===== src/rtl/cache_fill_fsm_pkg.sv =====
// Shared definitions for the cache miss-fill engine.
// Holds the block geometry, the legacy state encoding and the address helpers
// used by cache_fill_fsm, its interface and the fill_counter sub-module.
package cache_fill_fsm_pkg;

    localparam int unsigned ADDR_W            = 16;
    localparam int unsigned BLOCK_WORDS       = 8;
    localparam int unsigned IDX_W             = $clog2(BLOCK_WORDS);
    localparam int unsigned CNT_W             = IDX_W + 1;
    localparam int unsigned BLOCK_OFFSET_BITS = 4;
    localparam int unsigned WORD_BYTES        = 2;

    // State encoding kept bit-compatible with the legacy arbiter debug taps.
    localparam logic [1:0] StIdle      = 2'b00;
    localparam logic [1:0] StWaitGrant = 2'b01;
    localparam logic [1:0] StFill      = 2'b10;

    // Base byte address of the block containing addr.
    function automatic logic [ADDR_W-1:0] block_base(input logic [ADDR_W-1:0] addr);
        return {addr[ADDR_W-1:BLOCK_OFFSET_BITS], {BLOCK_OFFSET_BITS{1'b0}}};
    endfunction

    // Byte address of word slot cnt within the block; the add truncates to ADDR_W.
    function automatic logic [ADDR_W-1:0] word_addr(input logic [ADDR_W-1:0] base,
                                                    input logic [CNT_W-1:0]  cnt);
        return base + ADDR_W'(cnt) * ADDR_W'(WORD_BYTES);
    endfunction

endpackage


===== src/rtl/cache_fill_fsm_if.sv =====
// Bus bundle between the fill engine, the cache lookup, the arbiter and memory.
// slave  : the fill engine's view (lookup/arbiter/memory inputs, fill outputs).
// master : the surrounding system's view (drives inputs, observes outputs).
interface cache_fill_fsm_if
    import cache_fill_fsm_pkg::*;
();

    logic              miss_detected;
    logic [ADDR_W-1:0] miss_address;
    logic              mem_fetch;
    logic [ADDR_W-1:0] memory_data;
    logic              memory_data_valid;
    logic              fsm_busy;
    logic              fill_finished;
    logic              mem_read_en;
    logic [ADDR_W-1:0] memory_address;
    logic              write_data_array;
    logic [IDX_W-1:0]  fill_word_idx;
    logic              write_tag_array;

    modport slave (
        input  miss_detected,
        input  miss_address,
        input  mem_fetch,
        input  memory_data,
        input  memory_data_valid,
        output fsm_busy,
        output fill_finished,
        output mem_read_en,
        output memory_address,
        output write_data_array,
        output fill_word_idx,
        output write_tag_array
    );

    modport master (
        output miss_detected,
        output miss_address,
        output mem_fetch,
        output memory_data,
        output memory_data_valid,
        input  fsm_busy,
        input  fill_finished,
        input  mem_read_en,
        input  memory_address,
        input  write_data_array,
        input  fill_word_idx,
        input  write_tag_array
    );

endinterface


===== src/rtl/cache_fill_fsm_counter.sv =====
// fill_counter: resettable incrementing word counter for one side of a fill.
// Ports:
//   clk, rst : clock, asynchronous active-low reset
//   clr      : synchronous clear (takes priority over en)
//   en       : increment this cycle
//   count    : current count, 0..BLOCK_WORDS
//   tc       : terminal count, high once count has reached BLOCK_WORDS
module fill_counter
    import cache_fill_fsm_pkg::*;
(
    input  logic             clk,
    input  logic             rst,
    input  logic             clr,
    input  logic             en,
    output logic [CNT_W-1:0] count,
    output logic             tc
);

    logic [CNT_W-1:0] count_q;
    logic [CNT_W-1:0] count_d;

    always_comb begin
        count_d = count_q;
        if (clr) begin
            count_d = '0;
        end else if (en) begin
            count_d = count_q + CNT_W'(1);
        end
    end

    always_ff @(posedge clk or negedge rst) begin
        if (!rst) begin
            count_q <= '0;
        end else begin
            count_q <= count_d;
        end
    end

    assign count = count_q;
    assign tc    = (count_q == CNT_W'(BLOCK_WORDS));

endmodule


===== src/rtl/cache_fill_fsm.sv =====
// Per-cache miss-fill engine. Latches a missing block, raises busy toward the
// arbiter, waits for the fetch grant, streams BLOCK_WORDS pipelined word reads
// into memory and writes each returned word into the data array. The final
// return also writes the tag and pulses fill_finished.
// Ports:
//   clk : clock
//   rst : asynchronous active-low reset
//   bus : cache_fill_fsm_if.slave (miss/grant/memory inputs, fill outputs)
module cache_fill_fsm
    import cache_fill_fsm_pkg::*;
(
    input  logic             clk,
    input  logic             rst,
    cache_fill_fsm_if.slave  bus
);

    logic [1:0]        state_q, state_d;
    logic [ADDR_W-1:0] base_q, base_d;

    logic [CNT_W-1:0]  req_cnt;
    logic [CNT_W-1:0]  rx_cnt;
    logic              req_tc;
    logic              rx_tc;

    logic              in_idle;
    logic              req_active;
    logic              rx_valid;
    logic              last_word;

    assign in_idle    = (state_q == StIdle);
    assign req_active = (state_q == StFill) && !req_tc;
    // Returns outside FILL, or beyond a full block, never reach the array.
    assign rx_valid   = (state_q == StFill) && bus.memory_data_valid && !rx_tc;
    assign last_word  = rx_valid && (rx_cnt == CNT_W'(BLOCK_WORDS - 1));

    // Both counters sit cleared for the whole of IDLE, so each fill starts at 0.
    fill_counter u_req_cnt (
        .clk   (clk),
        .rst   (rst),
        .clr   (in_idle),
        .en    (req_active),
        .count (req_cnt),
        .tc    (req_tc)
    );

    fill_counter u_rx_cnt (
        .clk   (clk),
        .rst   (rst),
        .clr   (in_idle),
        .en    (rx_valid),
        .count (rx_cnt),
        .tc    (rx_tc)
    );

    always_comb begin
        state_d = state_q;
        base_d  = base_q;
        case (state_q)
            StIdle: begin
                if (bus.miss_detected) begin
                    base_d  = block_base(bus.miss_address);
                    state_d = StWaitGrant;
                end
            end
            StWaitGrant: begin
                if (bus.mem_fetch) begin
                    state_d = StFill;
                end
            end
            StFill: begin
                // Grant is not re-checked here; the arbiter holds it until finished.
                if (last_word) begin
                    state_d = StIdle;
                end
            end
            default: begin
                state_d = StIdle;
            end
        endcase
    end

    always_ff @(posedge clk or negedge rst) begin
        if (!rst) begin
            state_q <= StIdle;
            base_q  <= '0;
        end else begin
            state_q <= state_d;
            base_q  <= base_d;
        end
    end

    // Busy includes the raw miss so the arbiter sees it in the miss cycle.
    assign bus.fsm_busy         = !in_idle || bus.miss_detected;
    assign bus.mem_read_en      = req_active;
    assign bus.memory_address   = req_active ? word_addr(base_q, req_cnt) : '0;
    assign bus.write_data_array = rx_valid;
    assign bus.fill_word_idx    = rx_valid ? rx_cnt[IDX_W-1:0] : '0;
    assign bus.write_tag_array  = last_word;
    assign bus.fill_finished    = last_word;

endmodule


===== src/flat_wrapper.sv =====
// flat-port wrapper written by rule: the top's interface ports become plain ports
module cache_fill_fsm_flat import cache_fill_fsm_pkg::*;
  (clk, rst, bus_miss_detected, bus_miss_address, bus_mem_fetch, bus_memory_data, bus_memory_data_valid, bus_fsm_busy, bus_fill_finished, bus_mem_read_en, bus_memory_address, bus_write_data_array, bus_fill_word_idx, bus_write_tag_array);
  cache_fill_fsm_if bus_i ();
  input  logic clk;
  input  logic rst;
  input wire logic [$bits(bus_i.miss_detected)-1:0] bus_miss_detected;
  input wire logic [$bits(bus_i.miss_address)-1:0] bus_miss_address;
  input wire logic [$bits(bus_i.mem_fetch)-1:0] bus_mem_fetch;
  input wire logic [$bits(bus_i.memory_data)-1:0] bus_memory_data;
  input wire logic [$bits(bus_i.memory_data_valid)-1:0] bus_memory_data_valid;
  output wire logic [$bits(bus_i.fsm_busy)-1:0] bus_fsm_busy;
  output wire logic [$bits(bus_i.fill_finished)-1:0] bus_fill_finished;
  output wire logic [$bits(bus_i.mem_read_en)-1:0] bus_mem_read_en;
  output wire logic [$bits(bus_i.memory_address)-1:0] bus_memory_address;
  output wire logic [$bits(bus_i.write_data_array)-1:0] bus_write_data_array;
  output wire logic [$bits(bus_i.fill_word_idx)-1:0] bus_fill_word_idx;
  output wire logic [$bits(bus_i.write_tag_array)-1:0] bus_write_tag_array;
  assign bus_i.miss_detected = bus_miss_detected;
  assign bus_i.miss_address = bus_miss_address;
  assign bus_i.mem_fetch = bus_mem_fetch;
  assign bus_i.memory_data = bus_memory_data;
  assign bus_i.memory_data_valid = bus_memory_data_valid;
  assign bus_fsm_busy = bus_i.fsm_busy;
  assign bus_fill_finished = bus_i.fill_finished;
  assign bus_mem_read_en = bus_i.mem_read_en;
  assign bus_memory_address = bus_i.memory_address;
  assign bus_write_data_array = bus_i.write_data_array;
  assign bus_fill_word_idx = bus_i.fill_word_idx;
  assign bus_write_tag_array = bus_i.write_tag_array;
  cache_fill_fsm u_core (.clk(clk), .rst(rst), .bus(bus_i));
endmodule

===== config.mk =====
export PLATFORM = asap7
export DESIGN_NAME = cache_fill_fsm_flat
export DESIGN_NICKNAME = d
export VERILOG_FILES = /design/src/rtl/cache_fill_fsm_pkg.sv /design/src/rtl/cache_fill_fsm_if.sv /design/src/rtl/cache_fill_fsm_counter.sv /design/src/rtl/cache_fill_fsm.sv /design/src/flat_wrapper.sv
export SDC_FILE = /design/constraint.sdc
export NUM_CORES = 1
export LEC_CHECK = 0
export BUFFER_PORTS_ARGS = -buffer_cell BUFx2_ASAP7_75t_R
export CAP_MARGIN = 20
export CORE_MARGIN = 1
export CORE_UTILIZATION = 50
export CORNER = WC
export CTS_CLUSTER_SIZE = 30
export DETAILED_ROUTE_END_ITERATION = 7
export PLACE_DENSITY_LB_ADDON = 0.12
export SETUP_SLACK_MARGIN = 40.0
export SYNTH_ARGS = -nofsm -noshare
export SYNTH_HDL_FRONTEND = slang
export SYNTH_SLANG_ARGS = --single-unit

===== constraint.sdc =====
# times in ps, capacitances in fF
create_clock -name clk -period 390 [get_ports clk]
set_input_delay 0 -clock clk [delete_from_list [all_inputs] [get_ports clk]]
set_output_delay 0 -clock clk [all_outputs]
set_load 1 [all_outputs]

## After elaboration in Yosys (flattened, before gate mapping)

Cells that the tools add are included.

| storage, ports and cells | value |
|---|---|
| bits in latches | 0 |
| memories | 0 |
| logic and storage cells | 38 |
| bits in registers | 22 |
| input port bits | 37 |
| memory bits (writable) | 0 |
| ROM bits | 0 |
| output and inout bits | 24 |

| cells by class | value |
|---|---|
| reductions and logical operators | 13 |
| shift-type cells | 0 |
| multiplexer cells | 10 |
| equal/unequal tests | 8 |
| bitwise operators | 0 |
| $mul | 0 |
| $lt $le $gt $ge | 0 |
| div/mod/pow operators | 0 |
| add/subtract/negate cells | 3 |

Operators by type and width:

| cell | count |
|---|---|
| $add A16 B5 Y16 | 1 |
| $mux W16 | 1 |
| $mux W4 | 4 |
| $add A4 B1 Y4 const B | 2 |
| $eq A4 B4 Y1 const B | 2 |
| $mux W2 | 3 |
| $ne A2 B2 Y1 const B | 3 |
| $pmux W2 S3 | 1 |
| $eq A4 B3 Y1 const B | 1 |
| $logic_and A1 B1 Y1 | 4 |
| $reduce_bool A2 Y1 | 2 |
| $logic_not A1 Y1 | 3 |
| $mux W3 | 1 |
| $reduce_and A3 Y1 | 1 |
| $eq A2 B1 Y1 const B | 1 |
| $eq A2 B2 Y1 const B | 1 |
| $logic_not A2 Y1 | 1 |
| $reduce_and A2 Y1 | 1 |
| $logic_or A1 B1 Y1 | 1 |

## Longest topological paths before layout

Gate-level depths: netlist of run 1.

| depth | value |
|---|---|
| depth in word-level cells | 6 |
| gate-level depth with buffers | 7 |
| depth with buffers taken out | 4 |

## Modules after synthesis

From an unflattened synthesis of run 1, not the netlist that was laid out.

| second synthesis, totals | value |
|---|---|
| cell total of the unflattened synthesis | 158 |
| area, all modules | 21.112 µm² |

Modules (own cells, without submodules):

| module | area an instance (µm²) | sequential area each (µm²) | cells an instance | instances |
|---|---|---|---|---|
| cache_fill_fsm | 14.376 | 5.307 | 110 | 1 |
| fill_counter | 3.368 | 1.516 | 24 | 2 |

## Least setup slack after synthesis of run 1

OpenSTA, ideal clock, no wires.

| path | value |
|---|---|
| path kind | register -> output |
| start | register u_core.u_req_cnt.count_q[3], in the netlist u_core.u_req_cnt.count[3] |
| end | output port bus_memory_address[14] |
| data required time | 390.0 ps |
| cell stages (with the launch flop) | 5 |
| path buffers | 0 |
| data arrival time | 347.3 ps |
| slack | 42.7 ps |
| path through | DFFASRHQNx1 > OR4x2 > OR3x1 > XOR2x2 > AND2x4 |

| between the ends | value |
|---|---|
| word-level cells in the longest chain between the ends | 4 |
| elaborated cells between the ends (all ways) | 5 |
| those cells by class | 1 x add/sub; 1 x eq/ne; 1 x mux; 2 x reduce/logical |

RTL lines:

| what | RTL line | text |
|---|---|---|
| start: declaration | cache_fill_fsm_counter.sv:19 | `logic [CNT_W-1:0] count_q;` |
| start signal: assignment | cache_fill_fsm_counter.sv:35 | `count_q <= count_d;` |
| parallel branches: the longest is 3 deep, another holds $add A16 B5 Y16 | n/a |  |
| $mux W16 (*) | cache_fill_fsm.sv:95 | `assign bus.memory_address = req_active ? word_addr(base_q, req_cnt) : '0;` |
| end: declaration | flat_wrapper.sv:15 | `output wire logic [$bits(bus_i.memory_address)-1:0] bus_memory_address;` |

Mark *: on every way between the ends.

## Worst setup path after layout of run 1

| path | value |
|---|---|
| start | register u_core.base_q[4] |
| end | output port bus_memory_address[14] |

| between the ends | value |
|---|---|
| word-level cells in the longest chain between the ends | 2 |

RTL lines:

| what | RTL line | text |
|---|---|---|
| start: declaration | cache_fill_fsm.sv:18 | `logic [ADDR_W-1:0] base_q, base_d;` |
| start signal: assignment | cache_fill_fsm.sv:88 | `base_q <= base_d;` |
| $add A16 B5 Y16 | cache_fill_fsm_pkg.sv:26 | `return base + ADDR_W'(cnt) * ADDR_W'(WORD_BYTES);` |
| $mux W16 | cache_fill_fsm.sv:95 |  |

Every way passes these cells.

==> reports/results.tsv, run 1 <==
metric	value	unit
placed_area	25.0	µm²
r2r-start	u_core.u_req_cnt.count[3]	
fin_area	31.2	µm²
fillers	194	
m4_length	41	µm
htreeDepth	1	
required	390	ps
relSlewSlack	0.528	
yosysTopAreaCellShare	0.418	
fin_nets	308	
maxCapViolations	0	
initial_core_util	0.513	
grt.busiest_layer	M2	
die_w	8.32	µm
fin_ws	-47.8	ps
wl_m3	222	µm
hp-start	bus_miss_address[14]	
use_m4	0.0207	
io_pins	61	
arrival	438	ps
viasPerCell	5.72	
min_path_cells	4	
worstSetupPathType	reg -> out	
reg2reg_depth	8	
vias	1807	
grt_max_degree	25	
clkSlewWorstSetupHoldPaths	62	ps
hold_viol	0	
layout-drive-gt1-share	0.541	
synth-seq-cells	22	
violations	negative setup slack	
ir_worst_vdd	3.75	mV
grtUsagem3	0.171	
ys_seq_area_frac	0.418	
synthFlopType	DFFASRHQNx1	
start_kind	register	
dp_hpwl	285	µm
min_period	438	ps
cts_buffers	3	
syn_area	20.0	µm²
cts_num_sinks	22	
crit_path_max_incr_delay	114	ps
m2_length	164	µm
first_iter_violations	27	
finalClockSkew	9.11	ps
port_buffers	39	
cp-startpoint	u_core.base_q[4]	
max_freq	2.28	GHz
grt_use_total	0.0831	
regArea	8.34	µm²
worst-r2r-setup-slack	14	ps
synthTopCellsByCount	NOR2x1 (23), DFFASRHQNx1 (22), AO21x1 (16)	
core	38.9	µm²
yosys.area.top_type	DFFASRHQNx1	
die_h	8.32	µm
grt_pass1_wl	744	µm
crit_buf_inv	1	
drt-total-wl	451	µm
drt_pass1_iterations	3	
drc	0	
cp_max_fo	4	
gp_congestion	0.474	
worst_pin_slew	151	ps
antenna_cells	0	
grt_pass1_vias	1711	
p_leak	387	nW
ys_async_sr_fraction	1.00	
wl_per_cell	1.43	µm
finalMaxSlewViolations	0	
yosysWarnings	1	
finalSetupViolations	12	
use_m2	0.180	
cts_tree	built	
clk_latency	72	ps
critical-path-top-delay-family	simple AND/OR/NAND/NOR gates	
cts_root_buffer	BUFx2	
row_count	23	
area_growth	56.1	%
die_area	69.2	µm²
synth_cell_types	31	
globalRouteOverflowTotal	0	
final_cell_count_no_fill	316	
multi_input_area	10.7	µm²
hold_end	u_core.base_q[14]	
clock_path_buffers	2	
crit_chain	OR4x2 -> OR3x1 -> XOR2x2 -> AND2x4 -> BUFx6f	
worst_path_max_delay_cell	DFFASRHQNx1	
power.density	9690	nW/µm²
synth_area_leaders	DFFASRHQNx1 (42%), NOR2x1 (10%), AO21x1 (7.0%), NAND2x1 (4.8%), AND3x1 (3.5%)	
grt_setup_unrepaired	true	
syn_area_per_cell	0.136	µm²
syn_inst	147	
finalCritPeriodShare	1.12	
ant_nets	0	
timing.rr.end	u_core.u_req_cnt.count[0]	
hold_path_class	in -> reg	
outcome	finished with violations	
yosysMostFrequentCell	NOR2x1	
place_inst	254	
cp-end-kind	output port	
-- routing by layer --
metal,share of wire,vias up
M7,0,-
M6,0,0
M5,0.049,0
M4,0.091,24
M3,0.49,115
M2,0.36,952
M1,-,716
-- cell usage in the layout, fill, tap and decap left out, types with 3 or more instances in the layout --
cell / count
AND2x4: 3
AND3x1: 8
AND3x2: 4
AO21x1: 16
BUFx2: 82
BUFx3: 21
BUFx6f: 9
DFFASRHQNx1: 22
INVx1: 4
NAND2x1: 9
NOR2x1: 22
OAI21x1: 6
OR2x2: 3
OR3x1: 6
TIEHIx1: 22
XOR2x2: 4
-- registers in the layout, summed over array words and instances (netlist names) --
register / flops
u_core.u_rx_cnt.count: 4
u_core.base_q: 12
u_core.state_q: 2
u_core.u_req_cnt.count: 4
-- cell families (layout without fill, tap and decap cells) --
family                 Yosys count  after routing  synth area share
AND/OR/NAND/NOR                 71             72             0.332
XOR/XNOR                         4              4            0.0321
flip-flops                      22             22             0.418
other                            2             23           0.00438
AO/OA/AOI/OAI                   28             28             0.142
buffers and inverters           20            121            0.0723
-- tightest hold or removal path, cell delays in order --
cell and delay (ps):
BUFx2 23, BUFx2 26, BUFx2 26, AO21x1 31
-- power by group --
part / internal, mW / switching, mW / leakage [nW]
Clock: 0.0129 / 0.0159 / 6.13
Combinational: 0.0978 / 0.0821 / 333
Sequential: 0.0744 / 0.0184 / 47.5
-- what timing repair did --
item	CTS	global route
setup endpoints to repair	26	29
hold buffers	32	4
setup buffers	19	2
pin swaps	15	9
hold endpoints to repair	36	4
resized for setup	37	12
cloned	1	0
-- layout make-up --
cell class / count / share of cell area
Sequential cell: 22 / 0.268
Tap cell: 46 / 0.0431
Inverter: 7 / 0.0122
Multi-Input combinational cell: 104 / 0.343
Timing Repair Buffer: 110 / 0.290
Tie cell: 23 / 0.0323
Clock buffer: 4 / 0.0126
-- worst max-delay path by stage --
stage	to	slack, ps	cells past startpoint
after floorplan	bus_memory_address[14]	43	4
after global placement	bus_memory_address[6]	14	5
after detailed placement	bus_memory_address[6]	9	5
after CTS	bus_memory_address[14]	-47	5
after global routing	bus_memory_address[14]	-59	5
final	bus_memory_address[14]	-48	5
-- through the flow --
step                power (mW)  TNS (ps)  setup slack [ps]  hold slack (ps)  utilization
CTS                      0.292      -311             -47.5            0.441        0.778
detailed placement       0.228         0              8.83             32.6        0.643
global route             0.313      -458             -59.0           -0.495        0.801
global placement         0.226         0              13.8             32.2        0.643
floorplan                0.202         0              42.7            -28.2            -
finish                   0.302      -317             -47.8             1.04        0.801
Power figures use the tool's default switching activity.
==> inputs of run 2 (changes only) <==
CTS_BUF_LIST = BUFx4_ASAP7_75t_R   (was not set)
PLACE_DENSITY = 0.84   (was not set)
PLACE_DENSITY_LB_ADDON = not set   (was 0.12)
clock period = 430 ps   (was 390 ps; I/O delays follow)
==> run 2 against run 1 <==
The flow still finishes with violations (negative setup slack). Power is 17% lower. Clock-buffer cell count down 1. Utilization shrank 5.7 points. Non-clock buffer count is 16 lower. Cell count decreased by 5.1%. First-iteration DRC count shrank 81%. Global-route usage increased by 0.21 points. Highest routed layer unchanged. Setup slack better by 38 ps. Routed wire length down 3.8%. Design area shrank 7.1%. Register-to-register slack improved by 53 ps.
==> reports/results.tsv, run 2 (same netlist as run 1, synthesis figures left out) <==
metric	value	unit	change
r2r-start	u_core.state_q[1]		was u_core.u_req_cnt.count[3]
grt_pass1_wl	755	µm	was 744 µm
initial_core_util	0.513		unchanged
core	38.9	µm²	unchanged
die_area	69.2	µm²	unchanged
fin_area	28.9	µm²	was 31.2 µm²
clkSlewWorstSetupHoldPaths	35	ps	was 62 ps
globalRouteOverflowTotal	0		unchanged
worstSetupPathType	reg -> out		unchanged
required	430	ps	was 390 ps
gp_congestion	0.493		was 0.474
worst_pin_slew	146	ps	was 151 ps
grt_pass1_vias	1750		was 1711
relSlewSlack	0.544		was 0.528
reg2reg_depth	5		was 8
port_buffers	39		unchanged
most-common-layout-cells	BUFx2 (77), NOR2x1 (23), DFFASRHQNx1 (22), TIEHIx1 (22), AO21x1 (16)		was BUFx2 (82), NOR2x1 (22), DFFASRHQNx1 (22), TIEHIx1 (22), BUFx3 (21)
htreeDepth	1		unchanged
clock_path_buffers	2		unchanged
min_period	440	ps	
crit_chain	OR4x2 -> OR3x1 -> XOR2x2 -> AND2x4 -> BUFx6f		unchanged
wl_per_cell	1.45	µm	was 1.43 µm
finalClockSkew	3.65	ps	was 9.11 ps
top_register	u_core.base_q		unchanged
fin_nets	292		was 308
hold_viol	0		unchanged
maxCapViolations	0		unchanged
die_w	8.32	µm	unchanged
outcome	finished with violations		unchanged
timing.rr.end	u_core.u_rx_cnt.count[2]		was u_core.u_req_cnt.count[0]
start_kind	register		unchanged
p_total	0.250	mW	was 0.302 mW
p_leak	333	nW	was 387 nW
hold_path_class	in -> reg		unchanged
max_freq	2.27	GHz	
cts_root_buffer	BUFx4		was BUFx2
viasPerCell	5.72		about the same
post-route-util	0.744		was 0.801
worst_path_max_delay_cell	DFFASRHQNx1		unchanged
io_pins	61		unchanged
violations	negative setup slack		unchanged
row_count	23		unchanged
layout-drive-gt1-share	0.500		was 0.541
crit_end	bus_memory_address[14]		unchanged
final_common_cell	BUFx2		unchanged
clk_latency	75	ps	was 72 ps
cts_tree	built		unchanged
dp_hpwl	295	µm	was 285 µm
fin_ws	-9.74	ps	was -47.8 ps
antenna_cells	0		unchanged
largest_register_ffs	12		unchanged
cp-end-kind	output port		unchanged
finalCritPeriodShare	1.02		
drt_pass1_iterations	2		was 3
cts_num_sinks	22		unchanged
first_iter_violations	5		was 27
cp_max_fo	4		unchanged
crit_path_max_incr_delay	110	ps	was 114 ps
place_ws	44.8	ps	was 8.83 ps
finalSetupViolations	4		was 12
ant_nets	0		unchanged
worst-r2r-setup-slack	66	ps	was 14 ps
grt_use_total	0.0853		was 0.0831
die_h	8.32	µm	unchanged
grt_max_degree	25		unchanged
area_growth	45.0	%	was 56.1%
place_inst	246		was 254
hp-start	bus_mem_fetch		was bus_miss_address[14]
power.density	8630	nW/µm²	was 9690 nW/µm²
vias	1717		was 1807
finalSetupTns	-21.2	ps	was -317 ps
cp-startpoint	u_core.base_q[5]		was u_core.base_q[4]
final_cell_count_no_fill	300		was 316
grt_setup_unrepaired	true		unchanged
finalMaxSlewViolations	0		unchanged
placed_area	24.4	µm²	was 25.0 µm²
arrival	440	ps	was 438 ps
ir_worst_vdd	3.19	mV	was 3.75 mV
hold_slack	2.81	ps	was 1.04 ps
drt-total-wl	434	µm	was 451 µm
cts_buffers	3		unchanged
drc	0		unchanged
## run 2: changes by cell type in the layout (fill, tap and decap cells not counted), moves of 2 or more
cell,previous run,this run
BUFx3,21,15
BUFx6f,9,2
INVx2,2,4
BUFx2,82,77
BUFx4,0,3
## run 2: cell type report
class                      count  area, µm²
tap                           46       1.34
clock inverter                 1     0.0583
clock buffer                   3      0.306
tie                           23       1.01
fill                         195       9.96
timing repair buffer          94       7.22
sequential                    22       8.34
multi-input combinational    104       10.3
inverter                       7      0.350
## run 2: per-layer routing
metal,GRT usage,up-vias,wire (µm)
M1,-,684,-
M2,0.167,904,141
M3,0.192,110,228
M4,0.0268,19,48
M5,0.0263,0,15
M6,0,0,0
M7,0,-,0
## run 2: worst min path at each step
stage | end | slack, ps | cells after the start
after floorplan | u_core.base_q[10] | -28 | 0
after global placement | u_core.u_rx_cnt.count[2] | 31 | 1
after detailed placement | u_core.u_rx_cnt.count[2] | 31 | 1
after CTS | u_core.state_q[0] | 2 | 4
after global routing | u_core.base_q[13] | 0.5 | 4
final | u_core.state_q[0] | 3 | 4
## run 2: repair_timing
item / 4_1_cts / 5_1_grt
resized for setup: 19 / 2
cloned: 1 / 0
endpoints found under the setup margin: 15 / 17
hold buffers: 31 / 0
pin swaps: 12 / 6
setup buffers: 18 / 0
endpoints found under the hold margin: 36 / 0
## run 2: report_power, final
part / switching, mW / internal, mW / total [mW]
Sequential: 0.0195 / 0.0677 / 0.0872
Combinational: 0.0658 / 0.0720 / 0.138
Clock: 0.0140 / 0.0104 / 0.0244
## run 2: critical path: cells and delay by family (launching register included)
family,cells,cell delay [ps]
buffers and inverters,1,21
AND/OR/NAND/NOR,3,173
flip-flops,1,110
XOR/XNOR,1,59
==> inputs of run 3 (changes only) <==
CORE_UTILIZATION = 51   (was 50)
PLACE_DENSITY = 0.86   (was 0.84)
==> run 3 against run 2 <==
The run still ends with negative setup slack unresolved. Clock-buffer cell count unchanged. Sequential power increased by 0.8%. Critical path type unchanged. Combinational power increased by 4%. Highest routed layer unchanged. Sequential share of layout area decreased by 0.58 points. Global-route usage decreased by 0.13 points. Non-clock buffer count increased by 7. First-iteration DRC count increased to 6.0 times the previous value. Fmax increased by 0.69%.
==> reports/results.tsv, run 3 (same netlist as run 1, synthesis figures left out) <==
metric	value	unit	change
outcome	finished with violations		unchanged
violations	negative setup slack		unchanged
cp-end-kind	output port		unchanged
ant_nets	0		unchanged
hold_viol	0		unchanged
drt-total-wl	452	µm	was 434 µm
max_freq	2.29	GHz	was 2.27 GHz
viasPerCell	5.86		was 5.72
required	430	ps	about the same
cts_tree	built		unchanged
fin_nets	299		was 292
crit_cells	5		unchanged
arrival	437	ps	was 440 ps
r2r-start	u_core.state_q[1]		unchanged
wl_per_cell	1.48	µm	was 1.45 µm
grt_pass1_wl	736	µm	was 755 µm
finalSetupTns	-16.7	ps	was -21.2 ps
antenna_cells	0		unchanged
core	36.9	µm²	was 38.9 µm²
worst-r2r-setup-slack	55	ps	was 66 ps
fillers	171		was 195
internal_power	0.155	mW	was 0.150 mW
grt_pass1_vias	1704		was 1750
min_period	437	ps	was 440 ps
crit_end	bus_memory_address[14]		unchanged
cts_root_buffer	BUFx4		unchanged
finalMaxSlewViolations	0		unchanged
clkSlewWorstSetupHoldPaths	37	ps	was 35 ps
gp_congestion	0.506		was 0.493
power_frac_comb	0.560		was 0.553
grt_use_total	0.0840		was 0.0853
worst_path_max_delay_cell	DFFASRHQNx1		unchanged
area_growth	48.0	%	was 45.0%
die_w	8.26	µm	was 8.32 µm
drt_pass1_iterations	2		unchanged
p_sw	0.101	mW	was 0.0993 mW
finalCritPeriodShare	1.02		about the same
worstSetupPathType	reg -> out		unchanged
dp_hpwl	293	µm	was 295 µm
crit_buf_inv	1		unchanged
start_kind	register		unchanged
place_ws	52.3	ps	was 44.8 ps
sw_frac_of_total	0.394		was 0.398
clock_path_buffers	2		unchanged
finalClockSkew	4.42	ps	was 3.65 ps
first_iter_violations	30		was 5
placed_area	24.3	µm²	was 24.4 µm²
finalSetupViolations	4		unchanged
fin_area	29.5	µm²	was 28.9 µm²
critical-path-top-delay-family	simple AND/OR/NAND/NOR gates		unchanged
fin_ws	-6.73	ps	was -9.74 ps
cts_buffers	3		unchanged
globalRouteOverflowTotal	0		unchanged
relSlewSlack	0.529		was 0.544
place_inst	244		was 246
drc	0		unchanged
clk_latency	76	ps	was 75 ps
maxCapViolations	0		unchanged
power.density	8690	nW/µm²	was 8630 nW/µm²
final_cell_count_no_fill	305		was 300
crit_chain	OR4x2 -> OR3x1 -> XOR2x2 -> AND2x4 -> BUFx6f		unchanged
port_buffers	39		unchanged
row_count	22		was 23
initial_core_util	0.541		was 0.513
io_pins	61		unchanged
hold_path_class	in -> reg		unchanged
hp-start	bus_miss_address[7]		was bus_mem_fetch
grt_max_degree	25		unchanged
most-common-layout-cells	BUFx2 (82), NOR2x1 (22), DFFASRHQNx1 (22), TIEHIx1 (22), BUFx3 (17)		was BUFx2 (77), NOR2x1 (23), DFFASRHQNx1 (22), TIEHIx1 (22), AO21x1 (16)
cp_max_fo	4		unchanged
timing.rr.end	u_core.u_rx_cnt.count[1]		was u_core.u_rx_cnt.count[2]
final_common_cell	BUFx2		unchanged
layout-drive-gt1-share	0.517		was 0.500
power_frac_seq	0.343		was 0.349
top_register	u_core.base_q		unchanged
reg2reg_depth	6		was 5
largest_register_ffs	12		unchanged
htreeDepth	1		unchanged
hold_slack	1.98	ps	was 2.81 ps
grt_setup_unrepaired	true		unchanged
cp-startpoint	u_core.base_q[6]		was u_core.base_q[5]
ir_worst_vdd	2.98	mV	was 3.19 mV
p_leak	348	nW	was 333 nW
clock_power_share	0.097		was 0.098
die_area	68.1	µm²	was 69.2 µm²
cts_num_sinks	22		unchanged
vias	1786		was 1717
worst_pin_slew	151	ps	was 146 ps
crit_path_max_incr_delay	103	ps	was 110 ps
die_h	8.26	µm	was 8.32 µm
run 3: cell types whose count changed in the layout (fill, tap and decap cells not counted), sizes merged:
cell / before / now
BUF: 97 / 104
run 3: timing repair:
action / in CTS / in global routing
setup buffers: 16 / 9
hold buffers: 31 / 0
gates resized for setup: 19 / 6
endpoints found under the setup margin: 17 / 19
hold endpoints to repair: 36 / 0
cloned: 1 / 0
pin swaps: 7 / 9
run 3: routing by layer:
layer	wire length, µm	track usage	vias up
M1	-	-	698
M2	152	0.170	952
M3	230	0.180	118
M4	53	0.0307	18
M5	15	0.0271	0
M6	0	0	0
M7	0	0	-
run 3: power groups by stage:
stage / sequential (mW) / clock, mW / combinational, mW
global placement: 0.0952 / 0 / 0.101
detailed placement: 0.0964 / 0 / 0.103
floorplan: 0.0884 / 0 / 0.0947
CTS: 0.0887 / 0.0249 / 0.134
finish: 0.0879 / 0.0249 / 0.144
global route: 0.0894 / 0.0265 / 0.150
run 3: final cells by class:
class | count | area (µm²) | area share
tie | 23 | 1.01 | 0.0341
inverter | 7 | 0.350 | 0.0118
timing repair buffer | 101 | 7.76 | 0.263
multi-input combinational | 104 | 10.4 | 0.353
clock inverter | 1 | 0.0583 | 0.00197
sequential | 22 | 8.34 | 0.282
tap | 44 | 1.28 | 0.0434
clock buffer | 3 | 0.306 | 0.0104
run 3: worst min-delay path by stage:
stage                                endpoint  slack (ps)  cells past startpoint
finish                       u_core.base_q[7]           2                      4
global route                u_core.state_q[0]           2                      4
CTS                          u_core.base_q[8]           2                      4
detailed placement  u_core.u_req_cnt.count[1]          32                      1
global placement    u_core.u_req_cnt.count[1]          32                      1
floorplan                   u_core.base_q[10]         -28                      0
run 3: per-stage QoR:
step | util | power, mW
detailed placement | 0.660 | 0.199
finish | 0.801 | 0.257
global route | 0.801 | 0.266
global placement | 0.660 | 0.196
floorplan | - | 0.183
CTS | 0.779 | 0.247
run 3: worst reg2reg max path, stage delays in order (launching register included):
cell and delay [ps]:
DFFASRHQNx1 105, BUFx3 41, BUFx3 31, OR3x2 72, BUFx2 45, OAI21x1 18, AND3x1 39
